--- src/rtl/pio_pull_ctrl_if.sv ---
// pio_pull_ctrl_if: bundle between the SM execution unit / TX FIFO (master)
// and the pull controller (slave).
//   SM side     : pull_req, pull_block, pull_ifempty, out_req, autopull_en,
//                 pull_thresh, shift_count, x_reg
//   FIFO side   : fifo_empty, fifo_count, fifo_data -> ctrl; fifo_pop <- ctrl
//   OSR side    : osr_load, osr_data, osr_clear_count, stall, pull_done
// Optional (PIO_PULL_STATS_EN): stats_clr -> ctrl; stall_cycles, fifo_low <- ctrl
interface pio_pull_ctrl_if #(
  parameter int unsigned DATA_W = 32,
  parameter int unsigned CNT_W  = 3
);
  logic              pull_req;
  logic              pull_block;
  logic              pull_ifempty;
  logic              out_req;
  logic              autopull_en;
  logic [4:0]        pull_thresh;
  logic [5:0]        shift_count;
  logic [DATA_W-1:0] x_reg;
  logic              fifo_empty;
  logic [CNT_W-1:0]  fifo_count;
  logic [DATA_W-1:0] fifo_data;
  logic              fifo_pop;
  logic              osr_load;
  logic [DATA_W-1:0] osr_data;
  logic              osr_clear_count;
  logic              stall;
  logic              pull_done;
`ifdef PIO_PULL_STATS_EN
  logic              stats_clr;
  logic [15:0]       stall_cycles;
  logic              fifo_low;
`endif

  modport master (
`ifdef PIO_PULL_STATS_EN
    output stats_clr,
    input  stall_cycles, fifo_low,
`endif
    output pull_req, pull_block, pull_ifempty, out_req, autopull_en,
    output pull_thresh, shift_count, x_reg,
    output fifo_empty, fifo_count, fifo_data,
    input  fifo_pop, osr_load, osr_data, osr_clear_count, stall, pull_done
  );

  modport slave (
`ifdef PIO_PULL_STATS_EN
    input  stats_clr,
    output stall_cycles, fifo_low,
`endif
    input  pull_req, pull_block, pull_ifempty, out_req, autopull_en,
    input  pull_thresh, shift_count, x_reg,
    input  fifo_empty, fifo_count, fifo_data,
    output fifo_pop, osr_load, osr_data, osr_clear_count, stall, pull_done
  );
endinterface

--- src/rtl/pio_pull_ctrl.sv ---
// pio_pull_ctrl: sequences the TX FIFO into the state machine's OSR.
// Handles explicit PULL (blocking / non-blocking / IFEMPTY) and autopull on
// the shift-count threshold, driving pop, OSR load, stall and done strobes.
// Ports:
//   clk, rst_n : clock, asynchronous active-low reset
//   bus        : pio_pull_ctrl_if.slave (see interface file for signal list)
// Optional feature macro: PIO_PULL_STATS_EN adds stall_cycles, fifo_low and
// stats_clr on the interface.
module pio_pull_ctrl #(
  parameter int unsigned DATA_W = 32,
  parameter int unsigned CNT_W  = 3
) (
  input  logic            clk,
  input  logic            rst_n,
  pio_pull_ctrl_if.slave  bus
);
  localparam int unsigned THR_W = 6;

  typedef enum logic [1:0] {
    IDLE    = 2'd0,
    STALL   = 2'd1,
    CAPTURE = 2'd2
  } state_e;

  state_e            state_q, state_d;
  logic              src_x_q, src_x_d;   // CAPTURE source: 1 = X, 0 = FIFO
  logic              expl_q, expl_d;     // CAPTURE kind: 1 = explicit PULL
  logic [DATA_W-1:0] osr_data_q, osr_data_d;

  logic [THR_W-1:0]  eff_thresh;
  logic              full;
  logic              pop_c, load_c, stall_c, done_c;

  // Threshold of 0 encodes a full 32-bit word.
  assign eff_thresh = (bus.pull_thresh == 5'd0) ? THR_W'(32) : THR_W'(bus.pull_thresh);
  assign full       = (bus.shift_count >= eff_thresh);

  // State register and captured transfer attributes.
  always_ff @(posedge clk or negedge rst_n) begin
    if (!rst_n) begin
      state_q    <= IDLE;
      src_x_q    <= 1'b0;
      expl_q     <= 1'b0;
      osr_data_q <= '0;
    end else begin
      state_q    <= state_d;
      src_x_q    <= src_x_d;
      expl_q     <= expl_d;
      osr_data_q <= osr_data_d;
    end
  end

  // Next-state and strobe decode.
  always_comb begin
    state_d    = state_q;
    src_x_d    = src_x_q;
    expl_d     = expl_q;
    osr_data_d = osr_data_q;
    pop_c      = 1'b0;
    load_c     = 1'b0;
    stall_c    = 1'b0;
    done_c     = 1'b0;

    unique case (state_q)
      IDLE: begin
        if (bus.pull_req) begin
          if (bus.pull_ifempty && !full) begin
            done_c = 1'b1;
          end else if (!bus.fifo_empty) begin
            pop_c   = 1'b1;
            state_d = CAPTURE;
            src_x_d = 1'b0;
            expl_d  = 1'b1;
          end else if (bus.pull_block) begin
            stall_c = 1'b1;
            state_d = STALL;
          end else begin
            // Non-blocking PULL on empty FIFO: snapshot X now.
            state_d    = CAPTURE;
            src_x_d    = 1'b1;
            expl_d     = 1'b1;
            osr_data_d = bus.x_reg;
          end
        end else if (bus.autopull_en && full) begin
          if (!bus.fifo_empty) begin
            pop_c   = 1'b1;
            state_d = CAPTURE;
            src_x_d = 1'b0;
            expl_d  = 1'b0;
          end else if (bus.out_req) begin
            stall_c = 1'b1;
          end
        end
      end

      STALL: begin
        // Abort wins over data arriving in the same cycle.
        if (!bus.pull_req) begin
          state_d = IDLE;
        end else begin
          stall_c = 1'b1;
          if (!bus.fifo_empty) begin
            pop_c   = 1'b1;
            state_d = CAPTURE;
            src_x_d = 1'b0;
            expl_d  = 1'b1;
          end
        end
      end

      CAPTURE: begin
        load_c  = 1'b1;
        done_c  = expl_q;
        stall_c = expl_q | bus.out_req;
        state_d = IDLE;
        if (!src_x_q) begin
          osr_data_d = bus.fifo_data;
        end
      end

      default: begin
        state_d = IDLE;
      end
    endcase
  end

  // Strobes are forced low while reset is asserted so the bus is quiet at once.
  assign bus.fifo_pop        = rst_n & pop_c;
  assign bus.osr_load        = rst_n & load_c;
  assign bus.osr_clear_count = rst_n & load_c;
  assign bus.stall           = rst_n & stall_c;
  assign bus.pull_done       = rst_n & done_c;

  // FIFO read data is already a register; pass it through on the load cycle.
  assign bus.osr_data = (state_q == CAPTURE && !src_x_q) ? bus.fifo_data : osr_data_q;

`ifdef PIO_PULL_STATS_EN
  logic [15:0] stall_cycles_q;
  logic        fifo_low_q;

  // Saturating stall-cycle counter and registered low-water flag.
  always_ff @(posedge clk or negedge rst_n) begin
    if (!rst_n) begin
      stall_cycles_q <= 16'd0;
      fifo_low_q     <= 1'b0;
    end else begin
      if (bus.stats_clr) begin
        stall_cycles_q <= 16'd0;
      end else if (stall_c && (stall_cycles_q != 16'hFFFF)) begin
        stall_cycles_q <= stall_cycles_q + 16'd1;
      end
      fifo_low_q <= (bus.fifo_count <= CNT_W'(1));
    end
  end

  assign bus.stall_cycles = stall_cycles_q;
  assign bus.fifo_low     = fifo_low_q;
`else
  logic unused_fifo_count;
  assign unused_fifo_count = ^bus.fifo_count;
`endif

endmodule

--- src/flat_wrapper.sv ---
// flat-port wrapper written by rule: the top's interface ports become plain ports
module pio_pull_ctrl_flat 
#(
  parameter int unsigned DATA_W = 32,
  parameter int unsigned CNT_W  = 3
)
  (clk, rst_n, bus_pull_req, bus_pull_block, bus_pull_ifempty, bus_out_req, bus_autopull_en, bus_pull_thresh, bus_shift_count, bus_x_reg, bus_fifo_empty, bus_fifo_count, bus_fifo_data, bus_fifo_pop, bus_osr_load, bus_osr_data, bus_osr_clear_count, bus_stall, bus_pull_done);
  pio_pull_ctrl_if #(.DATA_W(DATA_W), .CNT_W(CNT_W)) bus_i ();
  input  logic clk;
  input  logic rst_n;
  input wire logic [$bits(bus_i.pull_req)-1:0] bus_pull_req;
  input wire logic [$bits(bus_i.pull_block)-1:0] bus_pull_block;
  input wire logic [$bits(bus_i.pull_ifempty)-1:0] bus_pull_ifempty;
  input wire logic [$bits(bus_i.out_req)-1:0] bus_out_req;
  input wire logic [$bits(bus_i.autopull_en)-1:0] bus_autopull_en;
  input wire logic [$bits(bus_i.pull_thresh)-1:0] bus_pull_thresh;
  input wire logic [$bits(bus_i.shift_count)-1:0] bus_shift_count;
  input wire logic [$bits(bus_i.x_reg)-1:0] bus_x_reg;
  input wire logic [$bits(bus_i.fifo_empty)-1:0] bus_fifo_empty;
  input wire logic [$bits(bus_i.fifo_count)-1:0] bus_fifo_count;
  input wire logic [$bits(bus_i.fifo_data)-1:0] bus_fifo_data;
  output wire logic [$bits(bus_i.fifo_pop)-1:0] bus_fifo_pop;
  output wire logic [$bits(bus_i.osr_load)-1:0] bus_osr_load;
  output wire logic [$bits(bus_i.osr_data)-1:0] bus_osr_data;
  output wire logic [$bits(bus_i.osr_clear_count)-1:0] bus_osr_clear_count;
  output wire logic [$bits(bus_i.stall)-1:0] bus_stall;
  output wire logic [$bits(bus_i.pull_done)-1:0] bus_pull_done;
  assign bus_i.pull_req = bus_pull_req;
  assign bus_i.pull_block = bus_pull_block;
  assign bus_i.pull_ifempty = bus_pull_ifempty;
  assign bus_i.out_req = bus_out_req;
  assign bus_i.autopull_en = bus_autopull_en;
  assign bus_i.pull_thresh = bus_pull_thresh;
  assign bus_i.shift_count = bus_shift_count;
  assign bus_i.x_reg = bus_x_reg;
  assign bus_i.fifo_empty = bus_fifo_empty;
  assign bus_i.fifo_count = bus_fifo_count;
  assign bus_i.fifo_data = bus_fifo_data;
  assign bus_fifo_pop = bus_i.fifo_pop;
  assign bus_osr_load = bus_i.osr_load;
  assign bus_osr_data = bus_i.osr_data;
  assign bus_osr_clear_count = bus_i.osr_clear_count;
  assign bus_stall = bus_i.stall;
  assign bus_pull_done = bus_i.pull_done;
  pio_pull_ctrl #(.DATA_W(DATA_W), .CNT_W(CNT_W)) u_core (.clk(clk), .rst_n(rst_n), .bus(bus_i));
endmodule
--- config.mk ---
export PLATFORM = asap7
export DESIGN_NAME = pio_pull_ctrl_flat
export DESIGN_NICKNAME = d
export VERILOG_FILES = /design/src/rtl/pio_pull_ctrl_if.sv /design/src/rtl/pio_pull_ctrl.sv /design/src/flat_wrapper.sv
export SDC_FILE = /design/constraint.sdc
export NUM_CORES = 1
export LEC_CHECK = 0
export BUFFER_PORTS_ARGS = -buffer_cell BUFx4_ASAP7_75t_R
export CORE_MARGIN = 2
export CORE_UTILIZATION = 54
export CORNER = TC
export CTS_CLUSTER_SIZE = 28
export DETAILED_ROUTE_END_ITERATION = 12
export MAX_ROUTING_LAYER = M5
export PLACE_DENSITY = 0.91
export SLEW_MARGIN = 5
export SYNTH_ARGS = -nofsm -noshare
export SYNTH_HDL_FRONTEND = slang
export SYNTH_SLANG_ARGS = --single-unit
--- constraint.sdc ---
# times in ps, capacitances in fF
create_clock -name clk -period 510 [get_ports clk]
set_clock_uncertainty 20 [all_clocks]
set_input_delay 51 -clock clk [delete_from_list [all_inputs] [get_ports clk]]
set_output_delay 51 -clock clk [all_outputs]
set_load 1 [all_outputs]
--- asap7_excerpts/config.mk ---
# From asap7/config.mk (excerpt)
# The design's config.mk overrides what is set with ?=.
export DONT_USE_CELLS          = *x1p*_ASAP7* *xp*_ASAP7*
export DONT_USE_CELLS          += SDF* ICG*
export MIN_ROUTING_LAYER       ?= M2
export MIN_CLK_ROUTING_LAYER   ?= M4
export MAX_ROUTING_LAYER       ?= M7
--- asap7_excerpts/tech.lef ---
# From asap7/lef/asap7_tech_1x_201209.lef (excerpt)
LAYER M1
  TYPE ROUTING ;
  DIRECTION VERTICAL ;
  PITCH 0.036 ;
  WIDTH 0.018 ;
END M1
LAYER M2
  TYPE ROUTING ;
  DIRECTION HORIZONTAL ;
  WIDTH 0.018 ;
  PITCH 0.045 0.036 ;
END M2
LAYER M3
  TYPE ROUTING ;
  DIRECTION VERTICAL ;
  PITCH 0.036 ;
  WIDTH 0.018 ;
END M3
LAYER M4
  TYPE ROUTING ;
  DIRECTION HORIZONTAL ;
  PITCH 0.048 ;
  WIDTH 0.024 ;
END M4
LAYER M5
  TYPE ROUTING ;
  DIRECTION VERTICAL ;
  PITCH 0.048 ;
  WIDTH 0.024 ;
END M5
LAYER M6
  TYPE ROUTING ;
  DIRECTION HORIZONTAL ;
  PITCH 0.064 ;
  WIDTH 0.032 ;
END M6
LAYER M7
  TYPE ROUTING ;
  DIRECTION VERTICAL ;
  PITCH 0.064 ;
  WIDTH 0.032 ;
  TYPE ROUTING ;
  DIRECTION VERTICAL ;
END M7
# From asap7/lef/asap7sc7p5t_28_R_1x_220121a.lef (excerpt)
SITE asap7sc7p5t
  CLASS CORE ;
  SIZE 0.054 BY 0.270 ;
END asap7sc7p5t
--- asap7_excerpts/setRC.tcl ---
# From asap7/setRC.tcl (excerpt)
# Resistance in kohm and capacitance in fF, per um of wire. Final timing uses extracted values instead.
set_layer_rc -layer M2 -resistance 4.62311E-02 -capacitance 1.84542E-01
set_layer_rc -layer M3 -resistance 3.63251E-02 -capacitance 1.53955E-01
set_layer_rc -layer M4 -resistance 2.03083E-02 -capacitance 1.89434E-01
set_layer_rc -layer M5 -resistance 1.93005E-02 -capacitance 1.71593E-01
set_layer_rc -layer M6 -resistance 1.18619E-02 -capacitance 1.76146E-01
set_layer_rc -layer M7 -resistance 1.25311E-02 -capacitance 1.47030E-01
set_wire_rc -signal -resistance 3.23151E-02 -capacitance 1.73323E-01
set_wire_rc -clock -resistance 5.13971E-02 -capacitance 1.44549E-01
--- asap7_excerpts/cells.lib ---
/* Parts of the Liberty data used for synthesis and timing (excerpt, values as in the source). It
   holds, for a selection of cell families, the type with the most instances after synthesis of run
   1. Some cells of the worst setup path after layout of run 1 are included. Some of that path's
   arcs have their delay table, with only the index points near the path's slews and loads. Of an
   arc's conditions, only those that set its delay on the path are kept. All files have the units
   and conditions of the first. Other cells, attributes and tables are omitted. */
/* asap7/lib/NLDM/asap7sc7p5t_AO_RVT_TT_nldm_211120.lib.gz */
library (asap7sc7p5t_AO_RVT_TT_nldm_211120) {
  delay_model : table_lookup;
  capacitive_load_unit (1,ff);
  leakage_power_unit : "1pW";
  time_unit : "1ps";
  voltage_unit : "1V";
  nom_temperature : 25;
  nom_voltage : 0.7;
  operating_conditions (PVT_0P7V_25C) {
    process : 1;
    temperature : 25;
    voltage : 0.7;
  }
  cell (AO21x1_ASAP7_75t_R) {
    area : 0.08748;
    leakage_power () {
      value : 121.333;
    }
    pin (Y) {
      direction : output;
      function : "(A1 * A2) + (B)";
    }
    pin (A1) {
      direction : input;
      capacitance : 0.556025;
      rise_capacitance : 0.556025;
      fall_capacitance : 0.547479;
    }
    pin (A2) {
      direction : input;
      capacitance : 0.57002;
      rise_capacitance : 0.57002;
      fall_capacitance : 0.56961;
    }
    pin (B) {
      direction : input;
      capacitance : 0.570737;
      rise_capacitance : 0.56451;
      fall_capacitance : 0.570737;
    }
  }
}
/* asap7/lib/NLDM/asap7sc7p5t_INVBUF_RVT_TT_nldm_220122.lib.gz */
library (asap7sc7p5t_INVBUF_RVT_TT_nldm_211120) {
  lu_table_template (delay_template_7x7_x1) {
    variable_1 : input_net_transition;
    variable_2 : total_output_net_capacitance;
  }
  cell (BUFx4_ASAP7_75t_R) {
    area : 0.10206;
    pin (Y) {
      direction : output;
      function : "A";
      timing () {
        related_pin : "A";
        timing_sense : positive_unate;
        timing_type : combinational;
        cell_rise (delay_template_7x7_x1) {
          index_1 ("10, 20, 40");
          index_2 ("2.88, 5.76, 11.52");
          values ( \
            "25.4088, 29.4016, 35.8348", \
            "28.9771, 32.7854, 39.2986", \
            "35.6106, 39.4194, 45.9622" \
          );
        }
      }
    }
    pin (A) {
      direction : input;
      capacitance : 0.538751;
      rise_capacitance : 0.538751;
      fall_capacitance : 0.538594;
    }
  }
  cell (INVx1_ASAP7_75t_R) {
    area : 0.04374;
    pin (Y) {
      direction : output;
      function : "!A";
      timing () {
        related_pin : "A";
        timing_sense : negative_unate;
        timing_type : combinational;
        cell_rise (delay_template_7x7_x1) {
          index_1 ("20, 40, 80");
          index_2 ("11.52, 23.04");
          values ( \
            "55.0418, 100.506", \
            "62.513, 107.798", \
            "77.9532, 123.03" \
          );
        }
      }
    }
    pin (A) {
      direction : input;
      capacitance : 0.619928;
      rise_capacitance : 0.619928;
      fall_capacitance : 0.619647;
    }
  }
}
/* asap7/lib/NLDM/asap7sc7p5t_OA_RVT_TT_nldm_211120.lib.gz */
library (asap7sc7p5t_OA_RVT_TT_nldm_211120) {
  lu_table_template (delay_template_7x7_x1) {
    variable_1 : input_net_transition;
    variable_2 : total_output_net_capacitance;
  }
  cell (OA21x2_ASAP7_75t_R) {
    area : 0.10206;
    pin (Y) {
      direction : output;
      function : "(A1 * B) + (A2 * B)";
      timing () {
        related_pin : "A1";
        timing_sense : positive_unate;
        timing_type : combinational;
        cell_rise (delay_template_7x7_x1) {
          index_1 ("10, 20, 40");
          index_2 ("1.44, 2.88");
          values ( \
            "22.5516, 26.2269", \
            "25.8528, 29.4723", \
            "31.4207, 35.1185" \
          );
        }
      }
    }
    pin (A1) {
      direction : input;
      capacitance : 0.554684;
      rise_capacitance : 0.547145;
      fall_capacitance : 0.554684;
    }
    pin (A2) {
      direction : input;
      capacitance : 0.584891;
      rise_capacitance : 0.583924;
      fall_capacitance : 0.584891;
    }
    pin (B) {
      direction : input;
      capacitance : 0.572654;
      rise_capacitance : 0.572654;
      fall_capacitance : 0.565111;
    }
  }
  cell (OA22x2_ASAP7_75t_R) {
    area : 0.1458;
    leakage_power () {
      value : 190.833;
    }
    pin (Y) {
      direction : output;
      function : "(A1 * B1) + (A1 * B2) + (A2 * B1) + (A2 * B2)";
    }
    pin (A1) {
      direction : input;
      capacitance : 0.547235;
      rise_capacitance : 0.540577;
      fall_capacitance : 0.547235;
    }
    pin (A2) {
      direction : input;
      capacitance : 0.585863;
      rise_capacitance : 0.585863;
      fall_capacitance : 0.585277;
    }
    pin (B1) {
      direction : input;
      capacitance : 0.500152;
      rise_capacitance : 0.500072;
      fall_capacitance : 0.500152;
    }
    pin (B2) {
      direction : input;
      capacitance : 0.554659;
      rise_capacitance : 0.554659;
      fall_capacitance : 0.547861;
    }
  }
  cell (OAI21x1_ASAP7_75t_R) {
    area : 0.11664;
    pin (Y) {
      direction : output;
      function : "(!A1 * !A2) + (!B)";
      timing () {
        related_pin : "B";
        timing_sense : negative_unate;
        timing_type : combinational;
        when : "(!A1 * A2)";
        cell_rise (delay_template_7x7_x1) {
          index_1 ("10, 20");
          index_2 ("0.72, 1.44");
          values ( \
            "7.60253, 9.22537", \
            "10.0604, 12.2765" \
          );
        }
      }
    }
    pin (A1) {
      direction : input;
      capacitance : 1.1124;
      rise_capacitance : 1.1124;
      fall_capacitance : 1.09705;
    }
    pin (A2) {
      direction : input;
      capacitance : 0.952497;
      rise_capacitance : 0.952497;
      fall_capacitance : 0.952422;
    }
    pin (B) {
      direction : input;
      capacitance : 1.25069;
      rise_capacitance : 1.24855;
      fall_capacitance : 1.25069;
    }
  }
}
/* asap7/lib/NLDM/asap7sc7p5t_SEQ_RVT_TT_nldm_220123.lib */
library (asap7sc7p5t_SEQ_RVT_TT_nldm_220123) {
  lu_table_template (delay_template_7x7) {
    variable_1 : input_net_transition;
    variable_2 : total_output_net_capacitance;
  }
  cell (DFFASRHQNx1_ASAP7_75t_R) {
    area : 0.37908;
    leakage_power () {
      value : 288.555;
    }
    pin (QN) {
      direction : output;
      function : "IQN";
      timing () {
        related_pin : "CLK";
        timing_sense : non_unate;
        timing_type : rising_edge;
        cell_fall (delay_template_7x7) {
          index_1 ("10, 20, 40");
          index_2 ("5.76, 11.52, 23.04");
          values ( \
            "82.3745, 103.994, 142.767", \
            "85.7377, 107.359, 146.133", \
            "91.4094, 113.046, 151.79" \
          );
        }
      }
    }
    pin (CLK) {
      direction : input;
      capacitance : 0.462899;
      rise_capacitance : 0.462899;
      fall_capacitance : 0.461096;
    }
    pin (D) {
      direction : input;
      capacitance : 0.561679;
      rise_capacitance : 0.561679;
      fall_capacitance : 0.558755;
    }
    pin (RESETN) {
      direction : input;
      capacitance : 0.73979;
      rise_capacitance : 0.73979;
      fall_capacitance : 0.737324;
    }
    pin (SETN) {
      direction : input;
      capacitance : 1.07945;
      rise_capacitance : 1.07724;
      fall_capacitance : 1.07945;
    }
    ff (IQN,IQNN) {
      clear : "!SETN";
      clocked_on : "CLK";
      next_state : "!D";
      preset : "!RESETN";
    }
  }
}
/* asap7/lib/NLDM/asap7sc7p5t_SIMPLE_RVT_TT_nldm_211120.lib.gz */
library (asap7sc7p5t_SIMPLE_RVT_TT_nldm_211120) {
  lu_table_template (delay_template_7x7_x1) {
    variable_1 : input_net_transition;
    variable_2 : total_output_net_capacitance;
  }
  cell (AND3x1_ASAP7_75t_R) {
    area : 0.08748;
    leakage_power () {
      value : 100.76;
    }
    pin (Y) {
      direction : output;
      function : "(A * B * C)";
    }
    pin (A) {
      direction : input;
      capacitance : 0.589755;
      rise_capacitance : 0.589102;
      fall_capacitance : 0.589755;
    }
    pin (B) {
      direction : input;
      capacitance : 0.553015;
      rise_capacitance : 0.553015;
      fall_capacitance : 0.541101;
    }
    pin (C) {
      direction : input;
      capacitance : 0.55229;
      rise_capacitance : 0.55229;
      fall_capacitance : 0.539277;
    }
  }
  cell (NAND2x1_ASAP7_75t_R) {
    area : 0.08748;
    leakage_power () {
      value : 91.2355;
    }
    pin (Y) {
      direction : output;
      function : "(!A) + (!B)";
      timing () {
        related_pin : "B";
        timing_sense : negative_unate;
        timing_type : combinational;
        cell_fall (delay_template_7x7_x1) {
          index_1 ("40, 80, 160");
          index_2 ("0.72, 1.44, 2.88");
          values ( \
            "12.9037, 16.8992, 23.1671", \
            "15.9811, 21.3879, 30.0204", \
            "19.2702, 26.6206, 38.4652" \
          );
        }
      }
    }
    pin (A) {
      direction : input;
      capacitance : 0.990183;
      rise_capacitance : 0.990183;
      fall_capacitance : 0.953971;
    }
    pin (B) {
      direction : input;
      capacitance : 0.990331;
      rise_capacitance : 0.988843;
      fall_capacitance : 0.990331;
    }
  }
}
# Word-level counts from Yosys, hierarchy flattened
# Index checks and enable logic that the tools add are counted.
dict set report word_totals {
  elab_cells 88
  inputBits 86
  register_bits 36
}
dict set report classes {
  magnitude_cmp 1
  n_reduce_logical 13
  n_bitwise 5
  eq_ne 14
  muxes 51
}
# operator n
set ops {}
lappend ops {{$mux W32} 6}
lappend ops {{$pmux W32 S2} 1}
lappend ops {{$mux W1} 30}
lappend ops {{$mux W2} 7}
lappend ops {{$ne A2 B2 Y1 const B} 7}
lappend ops {{$ne A3 B3 Y1 const B} 3}
lappend ops {{$pmux W1 S2} 4}
lappend ops {{$reduce_and A7 Y1} 1}
lappend ops {{$ge A6 B6 Y1} 1}
lappend ops {{$mux W6} 1}
lappend ops {{$reduce_and A6 Y1} 1}
lappend ops {{$logic_not A5 Y1} 1}
lappend ops {{$reduce_and A5 Y1} 1}
lappend ops {{$and A1 B1 Y1} 4}
lappend ops {{$ne A4 B4 Y1 const B} 1}
lappend ops {{$pmux W2 S2} 1}
lappend ops {{$reduce_bool A2 Y1} 2}
lappend ops {{$logic_and A1 B1 Y1} 3}
lappend ops {{$ne A3 B2 Y1 const B} 1}
lappend ops {{$pmux W1 S3} 1}
lappend ops {{$eq A2 B1 Y1 const B} 1}
lappend ops {{$eq A2 B2 Y1 const B} 1}
lappend ops {{$logic_not A1 Y1} 2}
lappend ops {{$logic_not A2 Y1} 1}
lappend ops {{2 further kinds} 2}

# Depth between registers and ports, before layout
# Gate-level depths: netlist of run 1.
dict set report depth {
  ltp_word 9
  ltp_mapped 7
}

# Worst setup path before layout of run 1
# OpenSTA, ideal clock, no wires.
dict set report synth_path {
  path_kind {reg2out}
  startpoint {reg u_core.state_q[0]}
  endpoint {out bus_osr_data[23]}
  path_stages_with_launch 8
  arrival_time_ps 238.1
  slack_ps 200.9
  required_time_ps 439.0
  path_cell_list {DFFASRHQNx1 BUFx2 INVx1 OR3x1 BUFx2 BUFx2 NAND2x1 OA21x2}
}
dict set report synth_via {
  elab_chain_cells 3
}
# element line
set synth_rtl {}
lappend synth_rtl {{start, declared} pio_pull_ctrl.sv:25} ;# state_e state_q, state_d;
lappend synth_rtl {{start signal, assigned} pio_pull_ctrl.sv:46} ;# state_q <= state_d;
lappend synth_rtl {{$eq A2 B2 Y1} pio_pull_ctrl.sv:135} ;# assign bus.osr_data = (state_q == CAPTURE && !src_x_q) ? bus.fifo_data : osr_data_q;
lappend synth_rtl {{$logic_and A1 B1 Y1} pio_pull_ctrl.sv:135}
lappend synth_rtl {{$mux W32} pio_pull_ctrl.sv:135}
lappend synth_rtl {{end, declared} flat_wrapper.sv:24} ;# output wire logic [$bits(bus_i.osr_data)-1:0] bus_osr_data;
# No other way between the ends.

# Final worst setup path of run 1
dict set report layout_path {
  startpoint {reg u_core.state_q[1]}
  endpoint {out bus_stall}
}
dict set report layout_via {
  elab_chain_cells 3
  word_cells_on_any_way 5
  classes_between {eq/ne: 2; mux: 1; bitwise: 1; reduce/logical: 1}
}
# element line
set layout_rtl {}
lappend layout_rtl {{$eq A2 B2 Y1 (tied with other cells)} pio_pull_ctrl.sv:64} ;# unique case (state_q)
lappend layout_rtl {{$pmux W1 S3 (*)} pio_pull_ctrl.sv:64}
lappend layout_rtl {{$and A1 B1 Y1 (*)} pio_pull_ctrl.sv:131} ;# assign bus.stall = rst_n & stall_c;
lappend layout_rtl {{end, declared} flat_wrapper.sv:26} ;# output wire logic [$bits(bus_i.stall)-1:0] bus_stall;
# Mark *: on every way between the ends. The rest lies on a longest branch, timed or not.

# Use of the excerpt's cells after synthesis of run 1
# cell_type n area_um2
set synth_cells_by_type {}
lappend synth_cells_by_type {NAND2x1 37 3.237}
lappend synth_cells_by_type {DFFASRHQNx1 36 13.647}
lappend synth_cells_by_type {AND3x1 36 3.149}
lappend synth_cells_by_type {OA22x2 34 4.957}
lappend synth_cells_by_type {OA21x2 34 3.470}
lappend synth_cells_by_type {AO21x1 34 2.974}
lappend synth_cells_by_type {INVx1 18 0.787}
lappend synth_cells_by_type {OAI21x1 3 0.350}
lappend synth_cells_by_type {{types not in the excerpt (20)} 55 5.438}
lappend synth_cells_by_type {{all cells} 287 38.010}

# Cell delays on the worst setup path of the routed design of run 1
# With extracted wires. A load is pins plus wire; the timer also models wire resistance, so a delay can differ from the table's value at that load.
dict set report layout_path_start {
  path_kind {reg2out}
  launch_clock_arrival_ps 51.2
}
# cell_type arc edge_in_out wire_delay_in_ps input_slew_ps fanout output_load_fF cell_delay_ps out_arrival_ps
set layout_path_arcs {}
lappend layout_path_arcs {DFFASRHQNx1 CLK->QN rise->fall 0.0 31.5 9 6.42 91.2 142.5}
lappend layout_path_arcs {INVx1 A->Y fall->rise 0.7 62.5 18 14.59 81.4 224.6}
lappend layout_path_arcs {NAND2x1 B->Y rise->fall 0.5 141.3 2 1.39 24.9 250.1}
lappend layout_path_arcs {OA22x2 B2->Y fall->fall 0.1 34.1 1 1.30 34.8 285.0}
lappend layout_path_arcs {OAI21x1 B->Y fall->rise 0.1 11.9 1 0.79 8.2 293.3}
lappend layout_path_arcs {OA21x2 A1->Y rise->rise 0.1 20.1 1 0.71 24.0 317.4}
lappend layout_path_arcs {BUFx4 A->Y rise->rise 0.1 10.9 1 1.43 23.7 341.2}
dict set report layout_path_end {
  arrival_time_ps 341.3
  required_time_ps 439.0
  slack_ps 97.7
}

==> summary.txt, run 1 <==
Status -> completed
Core area -> 67.4 µm²
N_diodes -> 0
Library cells used by synthesis -> 28
Top_reg_cell synth -> DFFASRHQNx1
LEAKAGE -> 0.0400 µW
Seq pwr share -> 0.297
# IOs -> 123
Critical path class -> flop to output port
Synth async-reset ratio -> 1.00
Critical Path AT -> 341 ps
Worst slew pin tran -> 142 ps
Final min period -> 412 ps
Period utilisation layout -> 0.808
First-pass GRT wire length -> 1580 µm
Placed Cells -> 481
NetSw -> 175 µW
Avg Vias per Cell -> 6.93
CTS tree -> done
GRT overflow -> 0
Final antenna-violating net count -> 0
Slew Limit Fails -> 0
Area grow syn2layout -> 38.6%
IR drop worst, VDD -> 0.00249 V
Seq/Total Area, Yosys -> 0.359
CTS buffer count -> 5
DR pass1 iterations -> 4
Max Cap Viol -> 0
Max FO, Critical Path -> 18
Vias in the first global route -> 3195
Fin cells -> 490
Layout fillers -> 355
GRT Util Overall -> 0.103
Worst endpoint required time -> 439 ps
Die Y -> 12.4 µm
Rel. slew slack -> 0.557
CP cell instances -> INVx1 > NAND2x1 > OA22x2 > OAI21x1 > OA21x2 > BUFx4
Final hold vios -> 0
Layout cell share with drive strength beyond 1 -> 0.495
Int Pwr -> 373 µW
Die Wd -> 12.4 µm
Clock buffer depth -> 2
Gate power share -> 0.613
Ys Warns -> 1
Total wire length -> 1030 µm
Dpl hpwl -> 788 µm
Clock transition at path regs -> 32 ps
Cell area after synthesis -> 38.0 µm²
Slowest-stage cell, CP -> DFFASRHQNx1
Unrepaired setup endpoints after global routing -> no
Largest net degree at the start of global routing -> 41
Number of synthesized register bits -> 36
Crit end category -> output port
DR WL/cell -> 2.10 µm
Delay-heaviest family, CP -> buffers and inverters
Cell count after synthesis -> 287
Syn avg cell area -> 0.132 µm²
# DRC -> 0
Clock Tree Root -> BUFx2
PwrDens -> 10400 nW/µm²
Clk Latency, worst-skew pair -> 51 ps
Port bufs -> 119
Fin nets -> 516
WHS -> 14.4 ps
H-tree depth -> 2
Switch share -> 0.320
Vias post-DR -> 3397
Total Power -> 549 µW
Die area -> 153 µm²
Worst hold-check path type -> primary input to flop
Final setup violation count -> 0
Number of placement rows -> 30
Final setup margin -> 97.7 ps
Pre-CTS WS -> 138 ps
Detailed Route Iter0 Violations -> 98
Achievable frequency -> 2430 MHz
WP buf/inv -> 2
Placer congestion estimate -> 0.614
Clock network power share -> 0.090
Setup TNS -> 0 ps
Max stage delay on crit path -> 91 ps
Initial core utilization -> 0.564
CTS sink cnt -> 36
CP startpoint kind -> flop
area by class of cell:
cell class                      instances  area, µm²  share of cell area
Clock buffer                            7      0.714              0.0136
Tie cell                               36       1.57              0.0299
Tap cell                               60       1.75              0.0332
Sequential cell                        36       13.6               0.259
Timing Repair Buffer                  128       12.9               0.245
Multi-Input combinational cell        205       21.3               0.404
Inverter                               18      0.787              0.0149
timing repair:
action | CTS | global route
setup buffers | 0 | 0
hold endpoints to repair | 36 | 1
hold buffers | 1 | 1
resized for setup | 0 | 0
per-layer routing:
metal | vias to the layer above | wire [µm] | global-route usage
M1 | 1282 | - | -
M2 | 1784 | 367 | 0.174
M3 | 271 | 426 | 0.137
M4 | 60 | 153 | 0.0463
M5 | 0 | 79 | 0.0367
M6 | 0 | 0 | -
M7 | - | 0 | -
power groups by stage:
stage	sequential, µW	clock, µW	combinational, µW
6_report	163	49.4	337
4_1_cts	163	50.1	339
3_3_place_gp	165	0	335
3_5_place_dp	166	0	338
2_1_floorplan	163	0	233
5_1_grt	165	52.8	353
stage by stage:
| step | util | instance area, µm² |
|---|---|---|
| global route | 0.782 | 52.7 |
| detailed placement | 0.769 | 51.8 |
| CTS | 0.781 | 52.6 |
| global placement | 0.769 | 51.8 |
| finish | 0.782 | 52.7 |
| floorplan | - | 39.5 |
layout by cell type, fill, tap and decap left out, drive strengths merged:
cell       Yosys  routed
AOI21          1       1
OR3            2       2
TIEHI          1      36
OA31           1       1
AO221          1       1
OA211          3       3
AND2           4       4
NAND2         37      37
AO21          35      35
AO32           3       3
BUF           27     135
OA21          34      34
AOI22          1       1
OAI22          1       1
AND4           2       2
OR5            1       1
NOR2           2       2
AOI211         1       1
OAI21          3       3
OA22          34      34
AO22           2       2
AND3          36      36
INV           18      18
AND5           1       1
DFFASRHQN     36      36
final timing paths:
| path | from | end | slack (ps) | depth (start not counted) |
|---|---|---|---|---|
| max | u_core.state_q[1] | bus_stall | 98 | 6 |
| min | bus_pull_req | u_core.state_q[0] | 14 | 3 |
| max reg2reg | u_core.state_q[0] | u_core.osr_data_q[1] | 128 | 6 |
| min reg2reg | u_core.expl_q | u_core.expl_q | 52 | 2 |
| max in group asynchronous | rst_n | u_core.state_q[1] | 417 | 3 |
| min in group asynchronous | rst_n | u_core.osr_data_q[30] | 20 | 3 |
synth_stat cells (2+ instances only):
master       instances  area share
NAND2x1             37       0.085
AND3x1              36       0.083
DFFASRHQNx1         36        0.36
AO21x1              34       0.078
OA21x2              34       0.091
OA22x2              34        0.13
BUFx2               21       0.040
INVx1               18       0.021
AND2x2               4      0.0092
AO32x1               3      0.0092
BUFx3                3      0.0069
BUFx6f               3       0.012
OA211x2              3      0.0092
OAI21x1              3      0.0092
AND4x1               2      0.0054
AO22x1               2      0.0069
NOR2x1               2      0.0046
OR3x1                2      0.0046
cells by family (layout without fill, tap and decap cells):
family	after synthesis	count (layout)	synth area share
AO/OA/AOI/OAI	120	120	0.362
flip-flops	36	36	0.359
other	1	36	0.00115
buffers and inverters	45	153	0.0794
AND/OR/NAND/NOR	85	85	0.198
registers in the layout, indices dropped and copies added (netlist names):
signal / cells
u_core.osr_data_q: 32
u_core.state_q: 2
u_core.expl_q: 1
u_core.src_x_q: 1
worst reg2reg max path, delay by kind of cell (launching register included):
family / cells / stage delay, ps
AO/OA/AOI/OAI: 1 / 34
buffers and inverters: 2 / 102
flip-flops: 1 / 69
AND/OR/NAND/NOR: 3 / 140
Note: power is estimated with default switching activity, not from simulation.
==> run 2, diff against run 1 <==
- ABC_AREA: not set -> 1
- CORE_UTILIZATION: 54 -> 46
- PLACE_DENSITY: 0.91 -> 0.82
- clock period: 510 -> 365 ps (I/O delays scaled with it)
==> run 2 against run 1 <==
Net effect:
- die area increased by 19%
- final area increased by 8.4%
- area after synthesis rose by 9.1%
- highest routed layer unchanged
- worst hold slack worse by 12 ps
- critical path type unchanged
- largest cell class unchanged
==> summary.txt, run 2 <==
Rel. slew slack -> 0.666
Cell area after synthesis -> 41.5 µm²
FF-to-FF End -> u_core.osr_data_q[26]
Seq/Total Area, Yosys -> 0.329
Vias post-DR -> 3673
CTS buffer count -> 5
Clock Tree Root -> BUFx2
Total wire length -> 1080 µm
Die Y -> 13.5 µm
Synth async-reset ratio -> 1.00
Synth area leaders -> DFFASRHQNx1 (33%), AO21x1 (14%), NOR2x1 (11%)
Crit end category -> output port
Detailed Route Iter0 Violations -> 124
Final antenna-violating net count -> 0
Max FO, Critical Path -> 43
Post-route cell area -> 57.1 µm²
Number of placement rows -> 34
Initial core utilization -> 0.481
Clock buffer depth -> 2
Max reg flops -> 32
Share of the synthesized area in the top cell type -> 0.329
Period utilisation layout -> 0.991
Worst reg2reg path depth -> 7
Critical Path AT -> 305 ps
Most common cell in the synthesized netlist -> AO21x1
Leading area contributor after synthesis -> DFFASRHQNx1
DR WL/cell -> 1.88 µm
Worst endpoint required time -> 309 ps
Clock transition at path regs -> 35 ps
Largest net degree at the start of global routing -> 44
Die area -> 182 µm²
LEAKAGE -> 0.0431 µW
R2R Setup Slk -> 52 ps
Fin cells -> 574
IR drop worst, VDD -> 0.00417 V
# IOs -> 123
H-tree depth -> 2
Critical path class -> flop to output port
Avg Vias per Cell -> 6.40
Final min period -> 362 ps
Vias in the first global route -> 3592
GRT overflow -> 0
CTS Hold Buffers Added -> 0
Final hold vios -> 0
Final setup violation count -> 0
Area grow syn2layout -> 37.7%
Die Wd -> 13.5 µm
Total Power -> 910 µW
Dpl hpwl -> 849 µm
Layout cell share with drive strength beyond 1 -> 0.358
Worst hold-check path type -> primary input to asynchronous set/reset pin
N_diodes -> 0
Cell count after synthesis -> 356
Status -> completed
# DRC -> 0
Placed Cells -> 564
Slowest-stage cell, CP -> DFFASRHQNx1
Max Cap Viol -> 0
CTS sink cnt -> 36
Max stage delay on crit path -> 68 ps
CP startpoint kind -> flop
Setup TNS -> 0 ps
Achievable frequency -> 2770 MHz
PwrDens -> 15900 nW/µm²
Worst slew pin tran -> 107 ps
CP cell instances -> INVx1 > AND3x2 > BUFx10 > NOR2x1 > AO21x1 > BUFx4
Port bufs -> 119
Largest register by flop count -> u_core.osr_data_q
Top_reg_cell synth -> DFFASRHQNx1
Placed cell area -> 56.0 µm²
GRT Util Overall -> 0.0925
Number of synthesized register bits -> 36
Placer congestion estimate -> 0.577
FF-to-FF Start -> u_core.state_q[0]
Core area -> 86.3 µm²
Delay-heaviest family, CP -> buffers and inverters
Slew Limit Fails -> 0
Fin nets -> 591
Library cells used by synthesis -> 23
Synth top cells by count -> AO21x1 (65), NOR2x1 (51), NAND2x1 (44)
Commonest non-fill, non-tap cells in the layout -> BUFx4 (119), AO21x1 (65), NOR2x1 (51), NAND2x1 (44), AND3x1 (37)
Syn avg cell area -> 0.116 µm²
Top Registers -> u_core.osr_data_q x32, u_core.state_q x2
DR pass1 iterations -> 2
Ys Warns -> 1
First-pass GRT wire length -> 1700 µm
Clk Latency, worst-skew pair -> 53 ps
WP buf/inv -> 3
CTS tree -> done
Most common cell after layout, fill and taps aside -> BUFx4
run 2: metal layers:
layer,share of wire,wire length (µm),up-vias,GRT usage
M1,-,-,1440,-
M2,0.36,386,1935,0.154
M3,0.43,465,230,0.126
M4,0.13,138,68,0.0369
M5,0.083,90,0,0.0347
M6,0,0,0,-
M7,0,0,-,-
run 2: cell families after synthesis:
group,synth area share
flip-flops,0.329
AND/OR/NAND/NOR,0.298
buffers and inverters,0.0865
other,0.00106
AO/OA/AOI/OAI,0.286
run 2: power by group:
group	internal (µW)	leakage (µW)	switching (µW)
clock	33.3	0.000895	38.9
sequential	204	0.00665	48.1
combinational	337	0.0355	249
run 2: worst max-delay path by stage:
| stage | start | end | slack [ps] | depth (start not counted) |
|---|---|---|---|---|
| finish | u_core.state_q[1] | bus_osr_data[18] | 3 | 6 |
| global route | u_core.state_q[0] | bus_stall | -2 | 6 |
| CTS | u_core.state_q[0] | bus_stall | 8 | 6 |
| detailed placement | bus_pull_thresh[2] | bus_fifo_pop | 43 | 12 |
| global placement | bus_pull_thresh[2] | bus_fifo_pop | 43 | 12 |
| floorplan | u_core.state_q[1] | u_core.osr_data_q[0] | 58 | 7 |
run 2: metrics by stage:
stage | hold WS [ps] | utilization | setup WS (ps)
2_1_floorplan | -4.66 | - | 57.8
3_3_place_gp | 36.5 | 0.649 | 42.9
3_5_place_dp | 37.5 | 0.649 | 42.7
4_1_cts | 3.09 | 0.661 | 8.01
5_1_grt | 0.122 | 0.662 | -1.52
6_report | 2.85 | 0.662 | 3.39
run 2: repair_timing:
action                                  4_1_cts  5_1_grt
setup buffers                                 2        0
gates cloned                                  0        0
gates resized for setup                       0        4
endpoints found under the setup margin       34       22
run 2: final cells by class:
type	instances	area (µm²)
tie	36	1.57
fill	521	29.2
clock inverter	1	0.0729
timing repair buffer	131	13.4
inverter	34	1.50
clock buffer	7	0.714
sequential	36	13.6
multi-input combinational	261	24.2
tap	68	1.98
